`src/rtl/sbqm_pkg.sv`:
```
// Shared types and helpers for the bank-queue wait-time calculator.
//   wt_state_t : control FSM states (IDLE, CALC, DONE)
//   wt_num_w   : numerator width that holds SVC_TIME*(pcount+tcount-1)
//                without overflow for the given port widths.
package sbqm_pkg;

    typedef enum logic [1:0] {
        IDLE = 2'd0,
        CALC = 2'd1,
        DONE = 2'd2
    } wt_state_t;

    function automatic int wt_num_w(input int p_w, input int t_w, input int svc_time);
        int m;
        m = (p_w > t_w) ? p_w : t_w;
        return m + 1 + $clog2(svc_time + 1);
    endfunction

endpackage

```
`src/rtl/wt_div_core.sv`:
```
// Iterative restoring divider, one quotient bit per clock, MSB first.
//   clk_i   : clock, rising edge
//   rst_i   : synchronous active-high reset, aborts a running division
//   start_i : load num_i/div_i and begin NUM_W iterations
//   num_i   : dividend (NUM_W bits)
//   div_i   : divisor (T_W bits, caller guarantees non-zero)
//   done_o  : high in the cycle whose edge retires the final quotient bit
//   quot_o  : full quotient, valid while done_o is high
module wt_div_core #(
    parameter int NUM_W = 6,
    parameter int T_W   = 2
) (
    input  logic             clk_i,
    input  logic             rst_i,
    input  logic             start_i,
    input  logic [NUM_W-1:0] num_i,
    input  logic [T_W-1:0]   div_i,
    output logic             done_o,
    output logic [NUM_W-1:0] quot_o
);

    localparam int CNT_W = $clog2(NUM_W + 1);

    logic             busy_q, busy_d;
    logic [CNT_W-1:0] cnt_q, cnt_d;
    logic [NUM_W-1:0] num_q, num_d;
    logic [T_W-1:0]   rem_q, rem_d;
    logic [T_W-1:0]   div_q, div_d;
    logic [T_W:0]     shift_s;
    logic [T_W:0]     diff_s;
    logic             qbit_s;

    // One restoring step plus load/hold of the iteration state.
    // num_q doubles as dividend shifter and quotient accumulator.
    always_comb begin
        shift_s = {rem_q, num_q[NUM_W-1]};
        diff_s  = shift_s - {1'b0, div_q};
        qbit_s  = (shift_s >= {1'b0, div_q});
        busy_d  = busy_q;
        cnt_d   = cnt_q;
        num_d   = num_q;
        rem_d   = rem_q;
        div_d   = div_q;
        if (start_i) begin
            busy_d = 1'b1;
            cnt_d  = CNT_W'(NUM_W);
            num_d  = num_i;
            rem_d  = '0;
            div_d  = div_i;
        end else if (busy_q) begin
            num_d  = {num_q[NUM_W-2:0], qbit_s};
            // A kept remainder is always below the divisor, so T_W bits suffice.
            rem_d  = T_W'(qbit_s ? diff_s : shift_s);
            cnt_d  = cnt_q - CNT_W'(1);
            busy_d = (cnt_q != CNT_W'(1));
        end else begin
            busy_d = 1'b0;
        end
    end

    // Iteration state registers.
    always_ff @(posedge clk_i) begin
        if (rst_i) begin
            busy_q <= 1'b0;
            cnt_q  <= '0;
            num_q  <= '0;
            rem_q  <= '0;
            div_q  <= '0;
        end else begin
            busy_q <= busy_d;
            cnt_q  <= cnt_d;
            num_q  <= num_d;
            rem_q  <= rem_d;
            div_q  <= div_d;
        end
    end

    assign done_o = busy_q && (cnt_q == CNT_W'(1));
    // Includes the bit being decided this cycle so the caller can register it.
    assign quot_o = {num_q[NUM_W-2:0], qbit_s};

endmodule

```
`src/rtl/wait_time_calc.sv`:
```
// Estimated bank-queue wait: floor(SVC_TIME*(pcount+tcount-1)/tcount),
// saturating to 2**W_W-1, with valid/ready handshakes on both sides.
//   clk_i       : clock, rising edge
//   rst_i       : synchronous active-high reset
//   in_valid_i  : pcount_i/tcount_i valid
//   in_ready_o  : request accepted (IDLE only)
//   pcount_i    : people in queue
//   tcount_i    : active tellers
//   out_valid_o : result valid, held until out_ready_i
//   out_ready_i : consumer accepts result
//   wtime_o     : estimated wait time
//   err_o       : accepted request had tcount==0
//   sat_o       : true quotient exceeded 2**W_W-1
module wait_time_calc
    import sbqm_pkg::*;
#(
    parameter int P_W      = 3,
    parameter int T_W      = 2,
    parameter int SVC_TIME = 3,
    parameter int W_W      = 5
) (
    input  logic           clk_i,
    input  logic           rst_i,
    input  logic           in_valid_i,
    output logic           in_ready_o,
    input  logic [P_W-1:0] pcount_i,
    input  logic [T_W-1:0] tcount_i,
    output logic           out_valid_o,
    input  logic           out_ready_i,
    output logic [W_W-1:0] wtime_o,
    output logic           err_o,
    output logic           sat_o
);

    localparam int NUM_W = wt_num_w(P_W, T_W, SVC_TIME);
    localparam int Q_W   = NUM_W + W_W;
    localparam logic [W_W-1:0] W_MAX = '1;

    wt_state_t        state_q, state_d;
    logic [W_W-1:0]   wtime_q, wtime_d;
    logic             err_q, err_d;
    logic             sat_q, sat_d;
    logic             accept_s;
    logic             special_s;
    logic             start_s;
    logic [NUM_W-1:0] sum_s;
    logic [NUM_W-1:0] num_s;
    logic             div_done_s;
    logic [NUM_W-1:0] quot_s;
    logic [Q_W-1:0]   quot_ext_s;
    logic             over_s;

    assign accept_s   = (state_q == IDLE) && in_valid_i;
    assign special_s  = (tcount_i == '0) || (pcount_i == '0);
    assign start_s    = accept_s && !special_s;
    // pcount>=1 whenever the divider is started, so the -1 never wraps.
    assign sum_s      = NUM_W'(pcount_i) + NUM_W'(tcount_i) - NUM_W'(1);
    assign num_s      = sum_s * NUM_W'(SVC_TIME);
    assign quot_ext_s = Q_W'(quot_s);
    assign over_s     = quot_ext_s > Q_W'(W_MAX);

    wt_div_core #(
        .NUM_W (NUM_W),
        .T_W   (T_W)
    ) u_div (
        .clk_i   (clk_i),
        .rst_i   (rst_i),
        .start_i (start_s),
        .num_i   (num_s),
        .div_i   (tcount_i),
        .done_o  (div_done_s),
        .quot_o  (quot_s)
    );

    // FSM state register.
    always_ff @(posedge clk_i) begin
        if (rst_i) begin
            state_q <= IDLE;
        end else begin
            state_q <= state_d;
        end
    end

    // FSM next-state logic; special cases skip the divider entirely.
    always_comb begin
        state_d = state_q;
        case (state_q)
            IDLE: begin
                if (in_valid_i) begin
                    state_d = special_s ? DONE : CALC;
                end else begin
                    state_d = IDLE;
                end
            end
            CALC: begin
                if (div_done_s) begin
                    state_d = DONE;
                end else begin
                    state_d = CALC;
                end
            end
            DONE: begin
                if (out_ready_i) begin
                    state_d = IDLE;
                end else begin
                    state_d = DONE;
                end
            end
            default: state_d = IDLE;
        endcase
    end

    // Result next-value; results only change when entering DONE.
    always_comb begin
        wtime_d = wtime_q;
        err_d   = err_q;
        sat_d   = sat_q;
        if (accept_s && (tcount_i == '0)) begin
            wtime_d = W_MAX;
            err_d   = 1'b1;
            sat_d   = 1'b0;
        end else if (accept_s && (pcount_i == '0)) begin
            wtime_d = '0;
            err_d   = 1'b0;
            sat_d   = 1'b0;
        end else if ((state_q == CALC) && div_done_s) begin
            wtime_d = over_s ? W_MAX : quot_ext_s[W_W-1:0];
            err_d   = 1'b0;
            sat_d   = over_s;
        end else begin
            wtime_d = wtime_q;
        end
    end

    // Result registers.
    always_ff @(posedge clk_i) begin
        if (rst_i) begin
            wtime_q <= '0;
            err_q   <= 1'b0;
            sat_q   <= 1'b0;
        end else begin
            wtime_q <= wtime_d;
            err_q   <= err_d;
            sat_q   <= sat_d;
        end
    end

    // FSM output decode.
    always_comb begin
        in_ready_o  = 1'b0;
        out_valid_o = 1'b0;
        case (state_q)
            IDLE:    in_ready_o  = 1'b1;
            DONE:    out_valid_o = 1'b1;
            default: begin
                in_ready_o  = 1'b0;
                out_valid_o = 1'b0;
            end
        endcase
    end

    assign wtime_o = wtime_q;
    assign err_o   = err_q;
    assign sat_o   = sat_q;

endmodule

```
`config.mk`:
```
export PLATFORM = ihp-sg13g2
export DESIGN_NAME = wait_time_calc
export DESIGN_NICKNAME = d
export VERILOG_FILES = /design/src/rtl/sbqm_pkg.sv /design/src/rtl/wt_div_core.sv /design/src/rtl/wait_time_calc.sv
export SDC_FILE = /design/constraint.sdc
export NUM_CORES = 1
export LEC_CHECK = 0
export BUFFER_PORTS_ARGS = -buffer_cell sg13g2_buf_1
export CAP_MARGIN = 10
export CORE_MARGIN = 20
export CORE_UTILIZATION = 32
export CTS_BUF_LIST = sg13g2_buf_8
export CTS_CLUSTER_DIAMETER = 30
export DETAILED_ROUTE_END_ITERATION = 16
export PLACE_DENSITY = 0.52
export SYNTH_ARGS = -nofsm -noshare
export SYNTH_HDL_FRONTEND = slang
export SYNTH_HIERARCHICAL = 1
export SYNTH_SLANG_ARGS = --single-unit
```
`constraint.sdc`:
```
create_clock -name clk_i -period 1.38 [get_ports clk_i]
set_input_delay 0.138 -clock clk_i [delete_from_list [all_inputs] [get_ports clk_i]]
set_output_delay 0.138 -clock clk_i [all_outputs]
set_load 0.005 [all_outputs]
```
==> qor.yml, run 1 <==
status: "finished clean"
cts_tree: "done"
num_antenna_cells: 0
final_nets: 232
cts_hold_buffers: 0
areaGrowthSynthToFinish_pct: 12.0
fmax_ghz: 0.887
cts_resized: 0
min_period_ns: 1.13
core.rowCount: 23
ant_nets: 0
worst_pin_slew_ns: 0.215
p_per_area_nw_per_um2: 539
mostFrequentLayoutCells: "buf_1, dfrbpq_1, tiehi"
start_util_pct: 34.0
gr-usage-all-layers_pct: 3.67
drive_gt1_share_pct: 9.91
place_congestion: 0.478
antenna_found_initial: 0
p_int_mw: 1.33
mostFrequentLayoutCell: "buf_1"
ys_warn_count: 4
worstHoldPathType: "in2reg"
htree_levels: 2
path_max_fanout: 6
clock_sinks: 23
cp.arrival_ns: 1.15
placed_area_um2: 2900
tns_ns: 0
p_sw_share_pct: 18.6
grt_pass1_wl_um: 7250
finalCritPeriodShare_pct: 81.7
path_clk_slew_ns: 0.03
peakVddDrop_uv: 2380
die-area_um2: 17400
synth_top_area_share_pct: 41.8
grt_setup_unrepaired: "no"
grt_max_degree: 9
cp-end-kind: "flop"
fin_area_um2: 3020
synth_area_per_cell_um2: 15.1
synth_top_area_cell: "dfrbpq_1"
critPathLaunchType: "flop"
pwr-share-seq_pct: 61.0
dr.pass1.iters: 4
wirelength_um: 4290
p_sw_uw: 302
synth_area_um2: 2700
coreArea_um2: 7930
die_w_um: 132
grt_pass1_vias: 1336
post-cts-setup-buffers: 0
ys_types: 34
die_h_um: 132
io_buffers: 17
drv_fanout: 0
drtIter0Drc: 51
fillers: 549
wl_per_cell_um: 19.3
drc: 0
clk_path_buf_depth: 2
cts-root-buf: "buf_8"
clock_latency_ns: 0.14
grt_overflow: 0
yosys_register_bits: 23
combPwrFrac_pct: 12.1
seq_area_frac_synth_pct: 41.8
vias_per_cell: 5.52
dp_hpwl_um: 3370
slew_violations: 0
maxCapViolations: 0
slew_headroom_pct: 91.4
setup-violations-final: 0
required_ns: 1.40
io_pins: 18
synth_cells: 178
finalHoldViolations: 0
num_vias: 1226
power_frac_clock_pct: 26.9
tap_cells: 0
cts_buffers: 5
finClkSkew_ns: 0.00236
synth_area_leaders: "dfrbpq_1, a21oi_1, nand2_1, nor2_1, mux2_1"
p_leak_nw: 310
crit_type: "reg2reg"
## worst max-delay path, cell delays in order, from the launching register on
cell and delay (ns):
dfrbpq_1 0.19, nor2_1 0.09, and3_1 0.15, nand3b_1 0.21, buf_4 0.16, buf_2 0.09
nand3_1 0.06, a21oi_2 0.06
## power groups by stage
stage | sequential [mW] | combinational [mW] | clock (mW)
after floorplan | 0.993 | 0.169 | 0
after global placement | 1.00 | 0.200 | 0
after detailed placement | 1.00 | 0.198 | 0
after CTS | 0.993 | 0.200 | 0.451
after global routing | 0.997 | 0.225 | 0.479
final | 0.992 | 0.197 | 0.438
## through the flow
stage / hold WS (ns) / util [%] / std cells / power (mW) / worst slack, ns
finish: 0.247 / 38.1 / 222 / 1.63 / 0.252
global route: 0.260 / 38.1 / 222 / 1.70 / 0.174
CTS: 0.242 / 38.1 / 222 / 1.64 / 0.235
detailed placement: 0.295 / 36.5 / 216 / 1.20 / 0.212
global placement: 0.292 / 36.5 / 216 / 1.20 / 0.231
floorplan: 0.191 / - / 199 / 1.16 / 0.374
## registers in the layout (all words and copies together) (netlist names)
register      flops
state_q           2
u_div/div_q       2
err_o             1
u_div/cnt_q       3
wtime_o           5
sat_o             1
u_div/busy_q      1
u_div/num_q       6
u_div/rem_q       2
## path summary, 6_finish.rpt
| path | start | to | slack, ns | cells after the start |
|---|---|---|---|---|
| worst max-delay path | u_div/cnt_q[1] | wtime_o[0] | 0.25 | 7 |
| worst min-delay path | rst_i | u_div/cnt_q[1] | 0.25 | 2 |
| worst max register to register | u_div/cnt_q[1] | wtime_o[0] | 0.25 | 7 |
| worst min register to register | err_o | err_o | 0.30 | 2 |
## cells by family after synthesis
kind of cell,count (synthesis),synth area share (%)
muxes,7,4.71
DFF,23,41.8
buffers and inverters,21,8.34
AOI/OAI and AO/OA,36,13.5
xor gates and xnor gates,8,4.31
other,2,0.538
and+or+nand+nor,81,26.9
## synthesized netlist by cell type
cell	n
a21oi_1	20
nor2b_1	2
a22oi_1	1
buf_16	1
nor2_1	18
nand2_2	1
a221oi_1	2
buf_4	2
dfrbpq_1	23
or3_1	1
tiehi	2
and3_1	1
a21o_1	2
nor3_1	1
nor2b_2	1
buf_8	2
mux2_1	7
nand3b_1	2
nand2b_1	8
nor4_2	1
buf_1	9
and3_2	1
nand3_1	12
nand4_1	2
and2_1	2
xor2_1	3
nand2_1	20
o21ai_1	8
inv_1	7
xnor2_1	5
a21oi_2	3
or2_1	1
nor3_2	1
nor2_2	6
## layout make-up
type | count | area (um2) | area share, %
multi-input cells | 132 | 1330 | 44.0
flip-flops and latches | 23 | 1130 | 37.3
repair buffers | 31 | 236 | 7.81
tie cells | 23 | 167 | 5.53
clock buffers | 5 | 118 | 3.90
inverters | 7 | 38.1 | 1.26
clock inverters | 1 | 5.44 | 0.180
## metal layers
layer / vias to the layer above / GRT usage, % / part of all wire (%) / routed length [um]
Metal5: - / 0 / 0 / 0
Metal4: 0 / 0 / 0.37 / 16
Metal3: 4 / 6.11 / 47 / 2000
Metal2: 544 / 8.88 / 53 / 2270
Metal1: 678 / - / - / -
(Power assumes the default switching activity.)
==> run 2: changes to the inputs <==
==> constraint.sdc (replaced) <==
create_clock -name clk_i -period 1.1 [get_ports clk_i]
set_input_delay 0.11 -clock clk_i [delete_from_list [all_inputs] [get_ports clk_i]]
set_output_delay 0.11 -clock clk_i [all_outputs]
set_load 0.005 [all_outputs]
==> qor.yml, run 2 (synthesis results as in run 1) <==
status: "finished clean"  # unchanged
num_antenna_cells: 0  # unchanged
die_w_um: 132  # unchanged
critPathLaunchType: "flop"  # unchanged
metal2_usage_pct: 9.37  # was 8.88%
core.rowCount: 23  # unchanged
setup-violations-final: 0  # unchanged
cp-end-kind: "flop"  # unchanged
peakVddDrop_uv: 3270  # was 2380 uV
min_period_ns: 0.992  # was 1.13 ns
finalPower_mw: 2.07  # was 1.63 mW
path_clk_slew_ns: 0.03  # about the same
whs_ns: 0.199  # was 0.247 ns
io_pins: 18  # unchanged
cts_tree: "done"  # unchanged
grt_pass1_vias: 1269  # was 1,336
fin_area_um2: 3120  # was 3020 um2
htree_levels: 2  # unchanged
die-area_um2: 17400  # unchanged
antenna_found_initial: 0  # unchanged
start_util_pct: 34.0  # unchanged
grt_setup_unrepaired: "no"  # unchanged
clock_latency_ns: 0.15  # was 0.14 ns
busiest_layer: "Metal2"  # unchanged
slowest_delay_ns: 0.18  # was 0.21 ns
fin_util_pct: 39.4  # was 38.1%
place_congestion: 0.475  # was 0.478
coreArea_um2: 7930  # unchanged
finClkSkew_ns: 0.00357  # was 0.00236 ns
wirelength_um: 4380  # was 4290 um
dr.pass1.iters: 4  # unchanged
cts_hold_buffers: 0  # unchanged
p_leak_nw: 309  # was 310 nW
wl_per_cell_um: 19.0  # was 19.3 um
maxCapViolations: 0  # unchanged
drive_gt1_share_pct: 10.8  # was 9.91%
finalNonFillerCells: 231  # was 222
largest_reg_flops: 6  # unchanged
grt_overflow: 0  # unchanged
setup_ws_ns: 0.108  # was 0.252 ns
finalHoldViolations: 0  # unchanged
finalCritPeriodShare_pct: 90.2  # was 81.7%
use_metal3_pct: 5.72  # was 6.11%
placedCellCount: 222  # was 216
slew_violations: 0  # unchanged
grt_max_degree: 9  # unchanged
cts_buffers: 5  # unchanged
placed_area_um2: 2970  # was 2900 um2
cts-root-buf: "buf_8"  # unchanged
crit_chain: "nor2_2 -> nand2_1 -> or3_1 -> inv_1 -> inv_1 -> buf_8 -> nand2_1 -> a21oi_1"  # was nor2_1 -> and3_1 -> nand3b_1 -> buf_4 -> buf_2 -> nand3_1 -> a21oi_2
fillers: 523  # was 549
grt_pass1_wl_um: 7200  # was 7250 um
use_metal4_pct: 0  # unchanged
worst_pin_slew_ns: 0.186  # was 0.215 ns
ant_nets: 0  # unchanged
clock_sinks: 23  # unchanged
mostFrequentLayoutCell: "buf_1"  # unchanged
r2r-start: "state_q[0]"  # was u_div/cnt_q[1]
dp_slack_ns: 0.0624  # was 0.212 ns
io_buffers: 17  # unchanged
tns_ns: 0  # unchanged
crit_type: "reg2reg"  # unchanged
tap_cells: 0  # unchanged
num_vias: 1234  # was 1,226
areaGrowthSynthToFinish_pct: 15.8  # was 12.0%
gr-usage-all-layers_pct: 3.66  # was 3.67%
drv_fanout: 0  # unchanged
vias_per_cell: 5.34  # was 5.52
p_per_area_nw_per_um2: 662  # was 539 nW/um2
worstHoldPathType: "in2reg"  # unchanged
regMostFlops: "u_div/num_q"  # unchanged
path_max_fanout: 7  # was 6
die_h_um: 132  # unchanged
min-delay-start: "rst_i"  # unchanged
fmax_ghz: 1.01  # was 0.887 GHz
mostFrequentLayoutCells: "buf_1, tiehi, dfrbpq_1"  # was buf_1, dfrbpq_1, tiehi
slowest_stage: "dfrbpq_1"  # was nand3b_1
final_nets: 241  # was 232
drtIter0Drc: 53  # was 51
required_ns: 1.12  # was 1.40 ns
crit_start: "state_q[0]"  # was u_div/cnt_q[1]
clk_path_buf_depth: 2  # unchanged
slew_headroom_pct: 92.6  # was 91.4%
cp.arrival_ns: 1.02  # was 1.15 ns
drc: 0  # unchanged
dp_hpwl_um: 3370  # about the same
-- run 2: changes by cell type in the layout (fill, tap and decap cells not counted), sizes merged --
cell | previous run | this run
buf | 36 | 45
-- run 2: what timing repair did --
item / in CTS / in global routing
setup buffers: 0 / 3
resized for setup: 0 / 2
setup endpoints to repair: 0 / 4
-- run 2: worst max-delay path, delay by kind of cell, from the launching register on --
family	cells	cell delay, ns
buf+inv	3	0.34
simple gates	4	0.29
flops	1	0.18
compound gates	1	0.06
-- run 2: power by group --
group          internal [mW]  total, mW  switching, mW
clock                  0.338      0.555          0.216
combinational          0.128      0.267          0.139
sequential              1.21       1.25         0.0326
-- run 2: cell type report --
class / count / area [um2] / share of cell area (%)
inverters: 7 / 38.1 / 1.22
clock inverters: 1 / 5.44 / 0.174
clock buffers: 5 / 118 / 3.78
flip-flops and latches: 23 / 1130 / 36.1
tie cells: 23 / 167 / 5.35
repair buffers: 40 / 332 / 10.6
multi-input cells: 132 / 1330 / 42.7
-- run 2: final timing paths --
path,endpoint,slack (ns),depth (start not counted)
worst max-delay path,u_div/div_q[1],0.11,8
worst min-delay path,u_div/cnt_q[1],0.20,2
worst max register to register,u_div/div_q[1],0.11,8
worst min register to register,wtime_o[2],0.30,2
-- run 2: routing by layer --
layer / wire length, um / share of wire, % / vias up
Metal2: 2430 / 55 / 534
Metal5: 0 / 0 / -
Metal4: 5 / 0.11 / 0
Metal3: 1950 / 44 / 4
Metal1: - / - / 696
==> run 3: changes to the inputs <==
--- a/config.mk
+++ b/config.mk
@@ -7,6 +7,7 @@
 export LEC_CHECK = 0
 export BUFFER_PORTS_ARGS = -buffer_cell sg13g2_buf_1
 export CAP_MARGIN = 10
+export CORE_ASPECT_RATIO = 0.7
 export CORE_MARGIN = 20
 export CORE_UTILIZATION = 32
 export CTS_BUF_LIST = sg13g2_buf_8
==> qor.yml, run 3 (synthesis results as in run 1) <==
slew_headroom_pct: 91.9  # was 92.6%
crit_chain: "nor2_2 -> and3_1 -> nand3b_1 -> buf_4 -> mux2_1 -> nand3_1 -> nor2_1"  # was nor2_2 -> nand2_1 -> or3_1 -> inv_1 -> inv_1 -> buf_8 -> nand2_1 -> a21oi_1
finalCritPeriodShare_pct: 92.0  # was 90.2%
wl_per_cell_um: 19.4  # was 19.0 um
worstHoldPathType: "in2reg"  # unchanged
power_frac_clock_pct: 26.7  # was 26.8%
coreArea_um2: 7860  # was 7930 um2
drv_fanout: 0  # unchanged
io_pins: 18  # unchanged
crit_buf_inv: 1  # was 3
tns_ns: 0  # unchanged
areaGrowthSynthToFinish_pct: 15.1  # was 15.8%
finalHoldViolations: 0  # unchanged
grt_setup_unrepaired: "yes"  # was no
cp.arrival_ns: 1.03  # was 1.02 ns
tap_cells: 0  # unchanged
final_nets: 240  # was 241
required_ns: 1.12  # about the same
die_w_um: 150  # was 132 um
min_period_ns: 1.01  # was 0.992 ns
num_antenna_cells: 0  # unchanged
htree_levels: 2  # unchanged
antenna_found_initial: 0  # unchanged
p_leak_nw: 308  # was 309 nW
status: "finished clean"  # unchanged
p_sw_uw: 387  # was 388 uW
gr-usage-all-layers_pct: 3.65  # was 3.66%
drc: 0  # unchanged
maxCapViolations: 0  # unchanged
p_per_area_nw_per_um2: 665  # was 662 nW/um2
grt_pass1_vias: 1313  # was 1,269
worst_pin_slew_ns: 0.202  # was 0.186 ns
p_sw_share_pct: 18.8  # about the same
slew_violations: 0  # unchanged
slowest_delay_ns: 0.20  # was 0.18 ns
path_max_fanout: 8  # was 7
dr.pass1.iters: 4  # unchanged
cts_resized: 0  # unchanged
drtIter0Drc: 58  # was 53
critPathLaunchType: "flop"  # unchanged
clock_sinks: 23  # unchanged
die_h_um: 117  # was 132 um
drive_gt1_share_pct: 10.4  # was 10.8%
critPathTopFamily: "simple AND/OR/NAND/NOR gates"  # was buffers and inverters
ant_nets: 0  # unchanged
clk_path_buf_depth: 2  # unchanged
clock_latency_ns: 0.14  # was 0.15 ns
largest_reg_flops: 6  # unchanged
mostFrequentLayoutCell: "buf_1"  # unchanged
mostFrequentLayoutCells: "buf_1, dfrbpq_1, tiehi"  # was buf_1, tiehi, dfrbpq_1
peakVddDrop_uv: 3510  # was 3270 uV
grt_overflow: 0  # unchanged
wirelength_um: 4470  # was 4380 um
cts-root-buf: "buf_8"  # unchanged
grt_max_degree: 9  # unchanged
dp_hpwl_um: 3650  # was 3370 um
cts_tree: "done"  # unchanged
place_congestion: 0.487  # was 0.475
start_util_pct: 34.3  # was 34.0%
pwr-share-seq_pct: 60.3  # about the same
fin_util_pct: 39.5  # was 39.4%
regMostFlops: "u_div/num_q"  # unchanged
slowest_stage: "dfrbpq_1"  # unchanged
setup-violations-final: 0  # unchanged
die-area_um2: 17500  # was 17,400 um2
fmax_ghz: 0.988  # was 1.01 GHz
finClkSkew_ns: 0.00126  # was 0.00357 ns
path_clk_slew_ns: 0.03  # about the same
crit_type: "reg2reg"  # unchanged
core.rowCount: 19  # was 23
cts_buffers: 5  # unchanged
grt_pass1_wl_um: 7320  # was 7200 um
post-cts-setup-buffers: 0  # unchanged
io_buffers: 17  # unchanged
num_vias: 1239  # was 1,234
vias_per_cell: 5.39  # was 5.34
cp-end-kind: "flop"  # unchanged
cts_hold_buffers: 0  # unchanged
p_int_mw: 1.68  # about the same
combPwrFrac_pct: 13.0  # was 12.9%
[run 3: path summary, 6_finish.rpt]
kind | slack, ns | cells after the start | start | endpoint
worst max-delay path | 0.09 | 7 | u_div/cnt_q[1] | sat_o
worst min-delay path | 0.21 | 2 | rst_i | u_div/busy_q
worst max register to register | 0.09 | 7 | u_div/cnt_q[1] | sat_o
worst min register to register | 0.30 | 2 | err_o | err_o
[run 3: power by group through the flow]
stage | clock [mW] | combinational (mW) | sequential [mW]
final | 0.550 | 0.269 | 1.24
after global placement | 0 | 0.270 | 1.25
after floorplan | 0 | 0.212 | 1.25
after detailed placement | 0 | 0.266 | 1.25
after CTS | 0.569 | 0.268 | 1.24
after global routing | 0.594 | 0.302 | 1.25
[run 3: worst register-to-register path, delay by kind of cell, from the launching register on]
kind          cells  stage delay (ns)
flops             1             0.20
buf+inv           1             0.12
mux               1             0.14
simple gates      5             0.45
[run 3: cell type report]
| type | instances | area, um2 |
|---|---|---|
| clock buffer | 5 | 118 |
| inverter | 7 | 38.1 |
| tie | 23 | 167 |
| clock inverter | 1 | 5.44 |
| fill | 507 | 4760 |
| sequential | 23 | 1130 |
| timing repair buffer | 39 | 316 |
| multi-input combinational | 132 | 1330 |
[run 3: metrics by stage]
step | worst slack, ns | hold slack [ns] | instances | power, mW | cell area [um2]
finish | 0.0881 | 0.213 | 230 | 2.06 | 3100
global route | 0.00102 | 0.236 | 230 | 2.15 | 3100
CTS | 0.0494 | 0.213 | 230 | 2.08 | 3090
detailed placement | 0.00572 | 0.289 | 224 | 1.52 | 2970
global placement | 0.0210 | 0.290 | 224 | 1.53 | 2970
floorplan | 0.0945 | 0.163 | 199 | 1.46 | 2850
[run 3: layer usage]
layer | vias up | track usage, % | wire [um]
Metal1 | 690 | - | -
Metal2 | 549 | 6.96 | 2070
Metal3 | 0 | 7.53 | 2390
Metal4 | 0 | 0 | 0
Metal5 | - | 0 | 0
